### src/rtl/decoder_nx.sv
// Registered N-to-2^N one-hot decoder with valid/ready input and optional auto-scan.
// Define DECODER_NX_SCAN_EN to build the scan state, dwell counter and wrap pulse.
//
// state  | meaning
// IDLE   | disabled or just out of reset, z cleared
// DIRECT | z follows the last accepted select value
// SCAN   | z walks bit 0..2^N-1, each held dwell+1 cycles
module decoder_nx #(
    parameter int N       = 2,
    parameter int DWELL_W = 8
) (
    input  logic               clk,
    input  logic               rst_n,
    input  logic               en,
    input  logic               mode,
    input  logic [N-1:0]       i,
    input  logic               i_valid,
    output logic               i_ready,
    input  logic [DWELL_W-1:0] dwell,
    output logic [2**N-1:0]    z,
    output logic               z_valid,
    output logic               wrap
);

    typedef enum logic [1:0] {
        IDLE   = 2'd0,
        DIRECT = 2'd1,
        SCAN   = 2'd2
    } state_t;

    state_t          state, state_nxt;
    logic [2**N-1:0] z_nxt;
    logic            z_valid_nxt;
    logic            accept;

`ifdef DECODER_NX_SCAN_EN
    logic [N-1:0]       idx, idx_nxt;
    logic [DWELL_W-1:0] cnt, cnt_nxt;
    logic               wrap_nxt;

    assign i_ready = en && (state != SCAN) && !mode;
`else
    logic unused_cfg;

    assign unused_cfg = ^{mode, dwell};
    assign i_ready    = en;
    assign wrap       = 1'b0;
`endif

    assign accept = i_valid && i_ready;

    always_comb begin
        state_nxt   = state;
        z_nxt       = z;
        z_valid_nxt = z_valid;
`ifdef DECODER_NX_SCAN_EN
        idx_nxt     = idx;
        cnt_nxt     = cnt;
        wrap_nxt    = 1'b0;
`endif
        if (!en) begin
            state_nxt   = IDLE;
            z_nxt       = '0;
            z_valid_nxt = 1'b0;
`ifdef DECODER_NX_SCAN_EN
            idx_nxt     = '0;
            cnt_nxt     = '0;
        end else if (mode && state != SCAN) begin
            state_nxt   = SCAN;
            idx_nxt     = '0;
            cnt_nxt     = '0;
            z_nxt       = '0;
            z_nxt[0]    = 1'b1;
            z_valid_nxt = 1'b1;
        end else if (mode) begin
            // dwell is compared live; equality (not >=) lets cnt roll over if dwell drops below it
            if (cnt == dwell) begin
                cnt_nxt        = '0;
                idx_nxt        = idx + 1'b1;
                z_nxt          = '0;
                z_nxt[idx_nxt] = 1'b1;
                wrap_nxt       = &idx;
            end else begin
                cnt_nxt = cnt + 1'b1;
            end
`endif
        end else begin
            // leaving SCAN holds z; i_ready was low this cycle so nothing loads
            state_nxt = DIRECT;
            if (accept) begin
                z_nxt       = '0;
                z_nxt[i]    = 1'b1;
                z_valid_nxt = 1'b1;
            end
        end
    end

    always_ff @(posedge clk or negedge rst_n) begin
        if (!rst_n) begin
            state   <= IDLE;
            z       <= '0;
            z_valid <= 1'b0;
        end else begin
            state   <= state_nxt;
            z       <= z_nxt;
            z_valid <= z_valid_nxt;
        end
    end

`ifdef DECODER_NX_SCAN_EN
    always_ff @(posedge clk or negedge rst_n) begin
        if (!rst_n) begin
            idx  <= '0;
            cnt  <= '0;
            wrap <= 1'b0;
        end else begin
            idx  <= idx_nxt;
            cnt  <= cnt_nxt;
            wrap <= wrap_nxt;
        end
    end
`endif

endmodule

### config.mk
export PLATFORM = asap7
export DESIGN_NAME = decoder_nx
export DESIGN_NICKNAME = d
export VERILOG_FILES = /design/src/rtl/decoder_nx.sv
export SDC_FILE = /design/constraint.sdc
export NUM_CORES = 1
export LEC_CHECK = 0
export ABC_AREA = 1
export BUFFER_PORTS_ARGS = -buffer_cell BUFx2_ASAP7_75t_R
export CAP_MARGIN = 20
export CORE_AREA = 1.2 1.2 5.3 5.5
export CORNER = WC
export DETAILED_ROUTE_END_ITERATION = 10
export DIE_AREA = 0 0 6.5 6.7
export PLACE_DENSITY = 0.52
export SETUP_SLACK_MARGIN = 5.0
export SYNTH_ARGS = -nofsm -noshare
export SYNTH_HDL_FRONTEND = slang
export SYNTH_SLANG_ARGS = --single-unit
### constraint.sdc
# times in ps, capacitances in fF
create_clock -name clk -period 210 [get_ports clk]
set_clock_uncertainty 10 [all_clocks]
set_input_delay 31.5 -clock clk [delete_from_list [all_inputs] [get_ports clk]]
set_output_delay 31.5 -clock clk [all_outputs]
set_load 2 [all_outputs]
**Word-level counts from Yosys, hierarchy flattened**

Index checks and enable logic that the tools add are counted.

- Bits in registers: 5
- Input bits: 15
- Output and inout port bits: 7

- Magnitude comparators: 2
- Equal/unequal tests: 1
- Multiplexer cells: 6
- Reduce and logical (&&, ||, !) cells: 2

Operators by type and width:

| operator | count |
|---|---|
| $mux 4 | 2 |
| $lt 2x3->1 const B | 1 |
| $mux 1 | 3 |
| $demux 1 s2 | 1 |
| $ge 2x1->1 const B | 1 |
| $logic_and 1x1->1 | 2 |
| $ne 2x1->1 const B | 1 |

**Depth between registers and ports, before layout**

Gate-level depths: netlist (run 1).

- Depth in word-level cells: 6
- Depth in mapped cells: 4
- Gate-level depth less buffers: 3

**Worst setup path before layout (run 1)**

Ideal clock, no wire load.

- Kind: reg-to-reg
- Start point: register z[3] (netlist name)
- End point: register z[3]
- Setup time: 36.9 ps
- Data arrival time: 149.3 ps
- Required time: 163.1 ps
- Path slack: 13.8 ps
- Stages on the path, launching flop included: 4
- Path buffers: 0
- Clock period less this slack: 196.2 ps
- Cells stage by stage: DFFASRHQNx1 > INVx1 > NAND3x1 > OAI21x1

RTL lines:

| what | RTL line | RTL |
|---|---|---|
| end signal: assignment | 105 | `z <= z_nxt;` |
| end: declaration | 20 | `output logic [2**N-1:0] z,` |

**Worst setup path in the final report (run 1)**

- Start point: register z[2]
- End point: output port z[2]

No word-level cell between the ends.

==> results by group, run 1 <==
Worst setup path
  – Critical path depth: 2
  – Critical path's top delay family: flip-flops
  – CP arrival: 192 ps
  – Reg2Reg Depth: 4
  – Critical Path End: z[2]
  – Setup CP Type: reg -> out
  – CP required: 169 ps
  – Nature of the critical path startpoint: flop
  – Reg2Reg Launch Point: z[2]$_DFFE_PN0P_
  – CP Capture Type: output pin
  – Critical-path top delay cell: DFFASRHQNx1
  – Worst path cell trace: INVx2 > BUFx6f
  – Crit. Startpoint: z[2]$_DFFE_PN0P_
  – Critical Path Max Stage Delay: 92 ps
  – Reg2reg end: z[2]$_DFFE_PN0P_
  – Crit-path max FO: 2
  – CP Buf/Inv Count: 2
  – Reg2reg setup slack: -6 ps

Route
  – WL final: 73 um
  – Wirelength per Cell: 0.8391 um
  – Antenna-violating nets left: 0
  – Via count: 320
  – Drt drc: 0
  – Vias/cell: 3.678
  – DRT iter0 DRCs: 1
  – Drt first pass iters: 2

Clock network
  – CTS max path bufs: 2
  – Clk slew on worst S/H paths: 17 ps
  – Root Driver: BUFx2
  – Htree depth: 1
  – Worst skew pair latency: 51 ps
  – Clock sinks: 5
  – CTS tree: built
  – TritonCTS Buffers: 3

STA
  – Worst-Margin Slew: 78.04 ps
  – Pins Over Slew Limit: 0
  – Final period util: 111.4%
  – # setup viols final: 7
  – Fmax: 4276 MHz
  – Rel. slew slack: 75.61%
  – Fin worst setup slack: -23.87 ps
  – Hold_ws: 1.722 ps
  – Hold Fails Final Rpt: 0
  – Final worst path period need: 233.9 ps
  – RSZ-0062 raised after global routing: true

Layout
  – FF/Latch Area: 1.895 um2
  – ANT cells: 0
  – Final net count: 73
  – FILL cells: 99
  – Post-route cell area: 7.217 um2
  – Area Growth Syn to Fin: 63.36%
  – Multi-input logic area: 1.618 um2
  – Share of layout cells above drive strength 1: 54.39%

Synthesis
  – Adder-Cell Fraction of Synth Area: 0%
  – Largest area contributor in the netlist: DFFASRHQNx1
  – Seq cells post-synth: 5
  – Syn Area/Cell: 0.1425 um2
  – Simple-gate share of the synthesized area: 18.48%
  – Register area share after synthesis: 42.90%
  – Cell Area, Synth: 4.418 um2
  – Synth Instances: 31
  – Compound-Gate Fraction of Synth Area: 18.15%
  – XOR/XNOR share of the synthesized area: 0%
  – YS warnings: 1
  – Synth cell types: 12
  – Largest family of logic cells by synthesized area: buffers and inverters
  – Top cells by area, synth: DFFASRHQNx1 43%, OAI21x1 16%, NAND3x1 15%, INVx1 6.9%, BUFx12f 5.9%
  – Area share of the largest cell type after synthesis: 42.90%

Job
  – Max-Cap Viols: 0

Global route
  – Vias in the first global route: 334
  – M3 Usage GRT: 3.963%
  – Grt peak-use layer: M2
  – GRT Resource Usage Total: 2.532%
  – GRT M4 Usage: 1.552%
  – M2 usage: 4.475%
  – Largest net degree at the start of global routing: 6
  – First-pass GRT wire length: 128 um
  – Grt total ovfl: 0

Floorplan
  – Core area: 16.40 um2
  – Die Wd: 6.500 um
  – # IOs: 22
  – Die Ht: 6.700 um
  – Initial Util: 26.94%
  – FP Rows: 15
  – Die ar.: 43.55 um2

Run status
  – Failing checks: negative setup slack
  – Outcome: finished, violations left

Place
  – Area of placed instances: 6.080 um2
  – RePlAce Congestion: 0.4458
  – Setup slack at placement: 13.52 ps
  – Post-DP HPWL: 65.20 um
  – Port buffer count: 11

Pwr
  – P_int: 0.00003801 W
  – Peak supply drop: 1.892 mV
  – Sequential cell fraction of total power: 30.2%
  – Static leakage: 80.81 nW
  – Gate power share: 27.5%
  – Sw Ratio: 30.41%
  – Psw: 0.00001665 W
  – Clk pwr share: 42.4%
  – Cell Pwr Density: 7584 nW/um2

Hold path
  – Hold Path Origin: i[0]
  – HP Class: in -> reg
==> per-layer routing <==
layer	vias to the layer above	wire length (um)
M1	136	-
M2	156	26
M3	18	31
M4	10	7
M5	0	8
M6	0	0
M7	-	0
==> area by class of cell <==
class	count	share of cell area, %
tie	6	3.636
timing repair buffer	21	25.25
clock buffer	4	4.040
sequential	5	26.26
tap	30	12.12
inverter	8	6.263
multi-input combinational	13	22.42
==> tightest hold or removal path, delay by kind of cell <==
kind | cells | cell delay [ps]
AOI/OAI and AO/OA | 2 | 27
buffers and inverters | 1 | 25
==> cell usage in the layout (no fill, tap or decap) <==
cell type / n
OAI21x1: 6
TIEHIx1: 5
BUFx6f: 3
TIELOx1: 1
OR2x2: 1
INVx5: 1
BUFx3: 5
DFFASRHQNx1: 5
NAND3x1: 4
OA21x2: 1
INVx2: 3
NAND2x1: 1
INVx1: 4
BUFx2: 17
==> worst min-delay path by stage <==
stage                                  end  depth (start not counted)
final                     z[3]$_DFFE_PN0P_                          3
after global routing      z[3]$_DFFE_PN0P_                          3
after CTS                 z[3]$_DFFE_PN0P_                          3
after detailed placement  z[3]$_DFFE_PN0P_                          1
after global placement    z[2]$_DFFE_PN0P_                          1
after floorplan           z[0]$_DFFE_PN0P_                          0
==> flip-flops by register name (all words and copies together) (netlist names) <==
signal / flops
z: 4
z_valid: 1
==> cell usage after synthesis <==
cell         n
BUFx12f      1
BUFx2        2
DFFASRHQNx1  5
INVx1        7
INVx5        1
NAND2x1      1
NAND3x1      4
OA21x2       1
OAI21x1      6
OR2x2        1
TIEHIx1      1
TIELOx1      1
==> power groups by stage <==
stage | logic (W) | clock network [W] | registers [W]
2_1_floorplan | 0.00000848 | 0 | 0.0000166
3_3_place_gp | 0.0000119 | 0 | 0.0000166
3_5_place_dp | 0.0000118 | 0 | 0.0000166
4_1_cts | 0.0000151 | 0.0000235 | 0.0000165
5_1_grt | 0.0000160 | 0.0000251 | 0.0000166
6_report | 0.0000150 | 0.0000232 | 0.0000165
==> cell families (layout without fill, tap and decap cells) <==
family          count (synthesis)  count (layout)
flops                           5               5
compound gates                  7               7
simple gates                    6               6
other cells                     2               6
buf+inv                        11              33
==> per-stage QoR <==
stage | power [W] | util, % | std cells | setup TNS (ps)
floorplan | 0.00002508 | - | 35 | 0
global placement | 0.00002849 | 37.07 | 76 | 0
detailed placement | 0.00002847 | 37.07 | 76 | 0
CTS | 0.00005520 | 43.91 | 87 | -128.1
global route | 0.00005766 | 44.00 | 87 | -186.1
finish | 0.00005474 | 44.00 | 87 | -116.9
==> repair_timing <==
item / CTS / global route
hold buffers: 2 / 0
hold endpoints to repair: 5 / 0
cloned: 0 / 0
setup endpoints to repair: 5 / 10
resized for setup: 13 / 1
setup buffers: 5 / 0
No activity file was read; power rests on OpenSTA's default activity.
==> inputs of run 2 (changes only) <==
--- a/config.mk
+++ b/config.mk
@@ -10,6 +10,7 @@
 export CAP_MARGIN = 20
 export CORE_AREA = 1.2 1.2 5.3 5.5
 export CORNER = WC
+export CTS_BUF_LIST = BUFx8_ASAP7_75t_R
 export DETAILED_ROUTE_END_ITERATION = 10
 export DIE_AREA = 0 0 6.5 6.7
 export PLACE_DENSITY = 0.52
==> run 2 against run 1 <==
The flow still finishes with violations (negative setup slack). Global-route usage up 0.068 points. Cell count up 2.3%. Clock power is 110% higher. Critical endpoint unchanged.
==> results by group, run 2 (synthesized netlist as in run 1, its figures left out) <==
Run status
  – Outcome: finished, violations left
  – Failing checks: negative setup slack

Place
  – Setup slack at placement: 13.52 ps
  – RePlAce Congestion: 0.4458
  – Post-DP HPWL: 65.20 um
  – Placed Cells: 76
  – Port buffer count: 11

Pwr
  – Psw: 0.00001837 W
  – Gate power share: 19.8%
  – Clk pwr share: 59.7%
  – P_int: 0.00006223 W
  – Sequential cell fraction of total power: 20.6%
  – Total power: 0.00008070 W
  – Peak supply drop: 3.175 mV
  – Cell Pwr Density: 10460 nW/um2
  – Static leakage: 92.76 nW
  – Sw Ratio: 22.77%

Route
  – M4 WL: 6 um
  – Drt first pass iters: 2
  – WL M3: 33 um
  – WL final: 78 um
  – DRT iter0 DRCs: 1
  – M2 WL: 30 um
  – Via count: 324
  – Vias/cell: 3.640
  – Drt drc: 0
  – Wirelength per Cell: 0.8764 um
  – Antenna-violating nets left: 0

Clock network
  – CTS max path bufs: 2
  – Root Driver: BUFx8
  – Worst skew pair latency: 57 ps
  – Clk slew on worst S/H paths: 14 ps
  – Clock sinks: 5
  – Htree depth: 1
  – CTS tree: built
  – TritonCTS Buffers: 3

STA
  – Hold_ws: 3.670 ps
  – Fmax: 4189 MHz
  – Pins Over Slew Limit: 0
  – Final worst path period need: 238.7 ps
  – Fin worst setup slack: -28.75 ps
  – RSZ-0062 raised after global routing: true
  – Worst-Margin Slew: 79.22 ps
  – Hold Fails Final Rpt: 0
  – Rel. slew slack: 75.24%
  – Final period util: 113.7%
  – # setup viols final: 9

Job
  – Max-Cap Viols: 0

Layout
  – Commonest cells after routing, fill and taps aside: 15 x BUFx2, 6 x OAI21x1, 5 x DFFASRHQNx1, 5 x TIEHIx1
  – Area Growth Syn to Fin: 74.58%
  – Final net count: 75
  – Commonest non-fill, non-tap cell in the layout: BUFx2
  – Reg with most FFs: z
  – Post-layout util: 47.02%
  – Top flop regs: z (4), z_valid (1)
  – ANT cells: 0
  – Largest register FFs: 4
  – Share of layout cells above drive strength 1: 55.93%
  – Layout Cells excl Fill: 89

Global route
  – Largest net degree at the start of global routing: 6
  – Grt total ovfl: 0
  – GRT Resource Usage Total: 2.601%
  – Vias in the first global route: 349
  – First-pass GRT wire length: 135 um

Floorplan
  – Die Ht: 6.700 um
  – Die ar.: 43.55 um2
  – # IOs: 22
  – Die Wd: 6.500 um
  – Core area: 16.40 um2
  – FP Rows: 15
  – Initial Util: 26.94%

Worst setup path
  – Critical Path Max Stage Delay: 91 ps
  – Worst path cell trace: INVx2 > BUFx6f
  – Nature of the critical path startpoint: flop
  – CP required: 169 ps
  – Crit-path max FO: 2
  – Setup CP Type: reg -> out
  – CP arrival: 197 ps
  – Crit. Startpoint: z[2]$_DFFE_PN0P_
  – CP Capture Type: output pin
  – Critical-path top delay cell: DFFASRHQNx1
  – Reg2Reg Launch Point: z_valid$_DFFE_PN0P_
  – Critical path's top delay family: flip-flops
  – CP Buf/Inv Count: 2

Hold path
  – HP Class: in -> async
run 2: cell count changes in the layout (fill, tap and decap cells not counted):
cell,before,now
BUFx3,5,4
INVx2,3,4
BUFx8,0,3
BUFx2,17,15
BUFx6f,3,4
run 2: area by class of cell:
type	instances	area [um2]
fillers	96	8.690
repair buffers	23	2.027
flip-flops and latches	5	1.895
multi-input cells	13	1.618
well taps	30	0.8748
clock buffers	3	0.5249
inverters	8	0.4666
tie cells	6	0.2624
clock inverters	1	0.04374
run 2: path summary, 6_finish.rpt:
path                            depth (start not counted)  slack [ps]                   to
worst min register to register                          4         120     z[1]$_DFFE_PN0P_
worst min-delay path                                    3           4  z_valid$_DFFE_PN0P_
worst max-delay path                                    2         -29                 z[2]
min in group clk                                        3           5     z[2]$_DFFE_PN0P_
worst max register to register                          4         -19  z_valid$_DFFE_PN0P_
max in group asynchronous                               3         173     z[1]$_DFFE_PN0P_
run 2: power by group through the flow:
stage	Clock, W	Combinational (W)	Sequential (W)
floorplan	0	0.00000848	0.0000166
global placement	0	0.0000119	0.0000166
detailed placement	0	0.0000118	0.0000166
CTS	0.0000485	0.0000158	0.0000166
global route	0.0000501	0.0000170	0.0000167
finish	0.0000481	0.0000160	0.0000166
run 2: tightest hold or removal path: cells and delay by family:
kind | cells | cell delay (ps)
buffers and inverters | 3 | 75
run 2: repair_timing:
item / CTS / global route
endpoints found under the setup margin: 5 / 10
endpoints found under the hold margin: 7 / 0
setup buffers: 5 / 1
resized for setup: 16 / 0
hold buffers: 3 / 0
run 2: per-stage QoR:
stage	instance area, um2	setup TNS, ps
floorplan	4.593	0
global placement	6.080	0
detailed placement	6.080	0
CTS	7.640	-151.3
global route	7.713	-223.7
finish	7.713	-162.3
run 2: routing by layer:
metal  vias up  track usage, %  share of wire [%]
M7           -               0                  0
M4           9           1.455                7.7
M6           0               0                  0
M2         155           4.733                 38
M5           0           2.572                 10
M1         140               -                  -
M3          20           4.345                 42
==> inputs of run 3 (changes only) <==
--- a/config.mk
+++ b/config.mk
@@ -5,7 +5,7 @@
 export SDC_FILE = /design/constraint.sdc
 export NUM_CORES = 1
 export LEC_CHECK = 0
-export ABC_AREA = 1
+export ABC_AREA = 0
 export BUFFER_PORTS_ARGS = -buffer_cell BUFx2_ASAP7_75t_R
 export CAP_MARGIN = 20
 export CORE_AREA = 1.2 1.2 5.3 5.5
@@ -13,7 +13,7 @@
 export CTS_BUF_LIST = BUFx8_ASAP7_75t_R
 export DETAILED_ROUTE_END_ITERATION = 10
 export DIE_AREA = 0 0 6.5 6.7
-export PLACE_DENSITY = 0.52
+export PLACE_DENSITY = 0.48
 export SETUP_SLACK_MARGIN = 5.0
 export SYNTH_ARGS = -nofsm -noshare
 export SYNTH_HDL_FRONTEND = slang
==> run 3 against run 2 <==
The run still ends with negative setup slack unresolved. Clock power hardly changed. Wire length is 7.7% lower. Cell area fell by 14%. Sequential power shrank 6%. Die area stayed put. Critical path depth unchanged. Core utilization down 6.6 points. Sequential cell count did not move. Non-clock buffer count is 4 lower.
==> results by group, run 3 <==
Run status
  – Outcome: finished, violations left
  – Failing checks: negative setup slack

Floorplan
  – Die Ht: 6.700 um
  – Die ar.: 43.55 um2
  – FP Rows: 15
  – # IOs: 22
  – Initial Util: 23.11%
  – Core area: 16.40 um2
  – Die Wd: 6.500 um

Pwr
  – Cell Pwr Density: 11280 nW/um2
  – Peak supply drop: 2.801 mV
  – Static leakage: 74.18 nW
  – Sw Ratio: 20.76%
  – P_int: 0.00005923 W
  – Gate power share: 14.6%
  – Clk pwr share: 64.5%
  – Psw: 0.00001554 W
  – Sequential cell fraction of total power: 20.9%

STA
  – Final worst path period need: 239.1 ps
  – Final period util: 113.9%
  – Rel. slew slack: 81.30%
  – Worst-Margin Slew: 59.83 ps
  – Hold Fails Final Rpt: 0
  – Fmax: 4182 MHz
  – Pins Over Slew Limit: 0
  – RSZ-0062 raised after global routing: true
  – # setup viols final: 10
  – Fin worst setup slack: -29.11 ps

Worst setup path
  – Worst path cell trace: INVx1 > BUFx3
  – Reg2Reg Depth: 4
  – CP Capture Type: output pin
  – Nature of the critical path startpoint: flop
  – Critical-path top delay cell: DFFASRHQNx1
  – Setup CP Type: reg -> out
  – CP arrival: 198 ps
  – CP required: 169 ps
  – Critical Path Max Stage Delay: 91 ps
  – Crit-path max FO: 2

Route
  – Drt first pass iters: 3
  – Antenna-violating nets left: 0
  – Drt drc: 0
  – DRT iter0 DRCs: 1
  – WL final: 72 um
  – Vias/cell: 3.571
  – Wirelength per Cell: 0.8571 um
  – Via count: 300

Layout
  – Reg with most FFs: z
  – ANT cells: 0
  – Share of layout cells above drive strength 1: 50.00%
  – Commonest non-fill, non-tap cell in the layout: BUFx2
  – Largest register FFs: 4
  – Commonest cells after routing, fill and taps aside: 10 x BUFx2, 9 x BUFx3, 8 x INVx1
  – Layout Cells excl Fill: 84
  – Post-route cell area: 6.634 um2
  – FILL cells: 97
  – Final net count: 70
  – Top flop regs: z (4), z_valid (1)
  – Area Growth Syn to Fin: 74.99%

Place
  – Post-DP HPWL: 57.60 um
  – Area of placed instances: 5.351 um2
  – Placed Cells: 72
  – RePlAce Congestion: 0.4461
  – Port buffer count: 11

Hold path
  – Worst Hold Depth: 2
  – HP Class: in -> reg

Global route
  – GRT Resource Usage Total: 2.584%
  – Largest net degree at the start of global routing: 10
  – Grt total ovfl: 0
  – Vias in the first global route: 328
  – First-pass GRT wire length: 129 um

Synthesis
  – Area share of the largest cell type after synthesis: 50.00%
  – Cell Area, Synth: 3.791 um2
  – Largest area contributor in the netlist: DFFASRHQNx1
  – Syn Area/Cell: 0.1264 um2
  – Most frequent cell after synthesis: INVx1
  – Synth cell types: 9
  – Seq cells post-synth: 5
  – Register area share after synthesis: 50.00%
  – YS warnings: 1
  – Ys async rst share: 100.0%
  – Commonest cells in the netlist: 7 x INVx1, 5 x DFFASRHQNx1, 5 x OA21x2
  – Synth Instances: 30
  – Top cells by area, synth: DFFASRHQNx1 50%, OA21x2 13%, AND3x1 9.2%, NOR2x1 9.2%, INVx1 8.1%
  – Primary FF master, synth: DFFASRHQNx1

Job
  – Max-Cap Viols: 0

Clock network
  – Worst skew pair latency: 57 ps
  – TritonCTS Buffers: 3
  – CTS tree: built
  – Root Driver: BUFx8
  – CTS max path bufs: 2
  – Htree depth: 1
  – Clock sinks: 5
  – Clk slew on worst S/H paths: 14 ps
==> run 3: cell types whose count changed after synthesis, sizes merged <==
cell / previous run / this run
AND3: 0 / 4
INV: 8 / 7
NAND2: 1 / 0
NAND3: 4 / 0
NOR2: 0 / 4
OA21: 1 / 5
OAI21: 6 / 0
OR2: 1 / 0
==> run 3: stage by stage <==
step	setup slack (ps)	power [W]	hold WS [ps]	TNS [ps]	util, %
after floorplan	18.58	0.00002167	-6.748	0	-
after global placement	13.95	0.00002446	19.50	0	32.62
after detailed placement	16.05	0.00002441	19.29	0	32.62
after CTS	-28.70	0.00007481	2.181	-170.8	39.73
after global routing	-36.63	0.00007794	3.532	-257.8	40.44
final	-29.11	0.00007484	2.227	-178.1	40.44
==> run 3: final timing paths <==
check                                 endpoint  slack, ps                start
setup / recovery                          z[0]        -29     z[0]$_DFFE_PN0P_
hold / removal                z[3]$_DFFE_PN0P_          2                   en
setup reg to reg           z_valid$_DFFE_PN0P_        -15  z_valid$_DFFE_PN0P_
hold reg to reg               z[2]$_DFFE_PN0P_        127     z[2]$_DFFE_PN0P_
max in group asynchronous  z_valid$_DFFE_PN0P_        173                rst_n
min in group asynchronous     z[1]$_DFFE_PN0P_          4                rst_n
==> run 3: power by group through the flow <==
stage / sequential [W] / clock, W / combinational, W
after CTS: 0.0000156 / 0.0000487 / 0.0000105
after global placement: 0.0000160 / 0 / 0.00000844
after floorplan: 0.0000159 / 0 / 0.00000574
final: 0.0000156 / 0.0000483 / 0.0000109
after detailed placement: 0.0000160 / 0 / 0.00000840
after global routing: 0.0000157 / 0.0000505 / 0.0000118
==> run 3: cells by family after synthesis <==
family | after synthesis | synth area share, %
buffers and inverters | 10 | 15.77
and+or+nand+nor | 8 | 18.46
other | 2 | 2.308
DFF | 5 | 50.00
AOI/OAI and AO/OA | 5 | 13.46
==> run 3: worst max-delay path, delay by kind of cell (launching register included) <==
family   cells  cell delay, ps
flops        1              91
buf+inv      2              49
==> run 3: timing repair <==
item	in CTS	in global routing
hold buffers	2	0
hold endpoints to repair	5	0
setup buffers	5	1
gates resized for setup	6	3
pin swaps	1	2
endpoints found under the setup margin	5	10
==> run 3: area by class of cell <==
cell class	instances	area, um2	area share [%]
flip-flops and latches	5	1.895	28.57
repair buffers	19	1.516	22.86
multi-input cells	13	1.210	18.24
well taps	30	0.8748	13.19
clock buffers	3	0.5249	7.912
inverters	7	0.3062	4.615
tie cells	6	0.2624	3.956
clock inverters	1	0.04374	0.6593
==> run 3: routing by layer <==
layer	vias to the layer above	GRT usage (%)	wire, um	share of wire [%]
M7	-	0	0	0
M3	19	3.887	28	39
M2	142	4.737	26	36
M6	0	0	0	0
M1	128	-	-	-
M4	11	1.649	8	11
M5	0	2.881	8	11
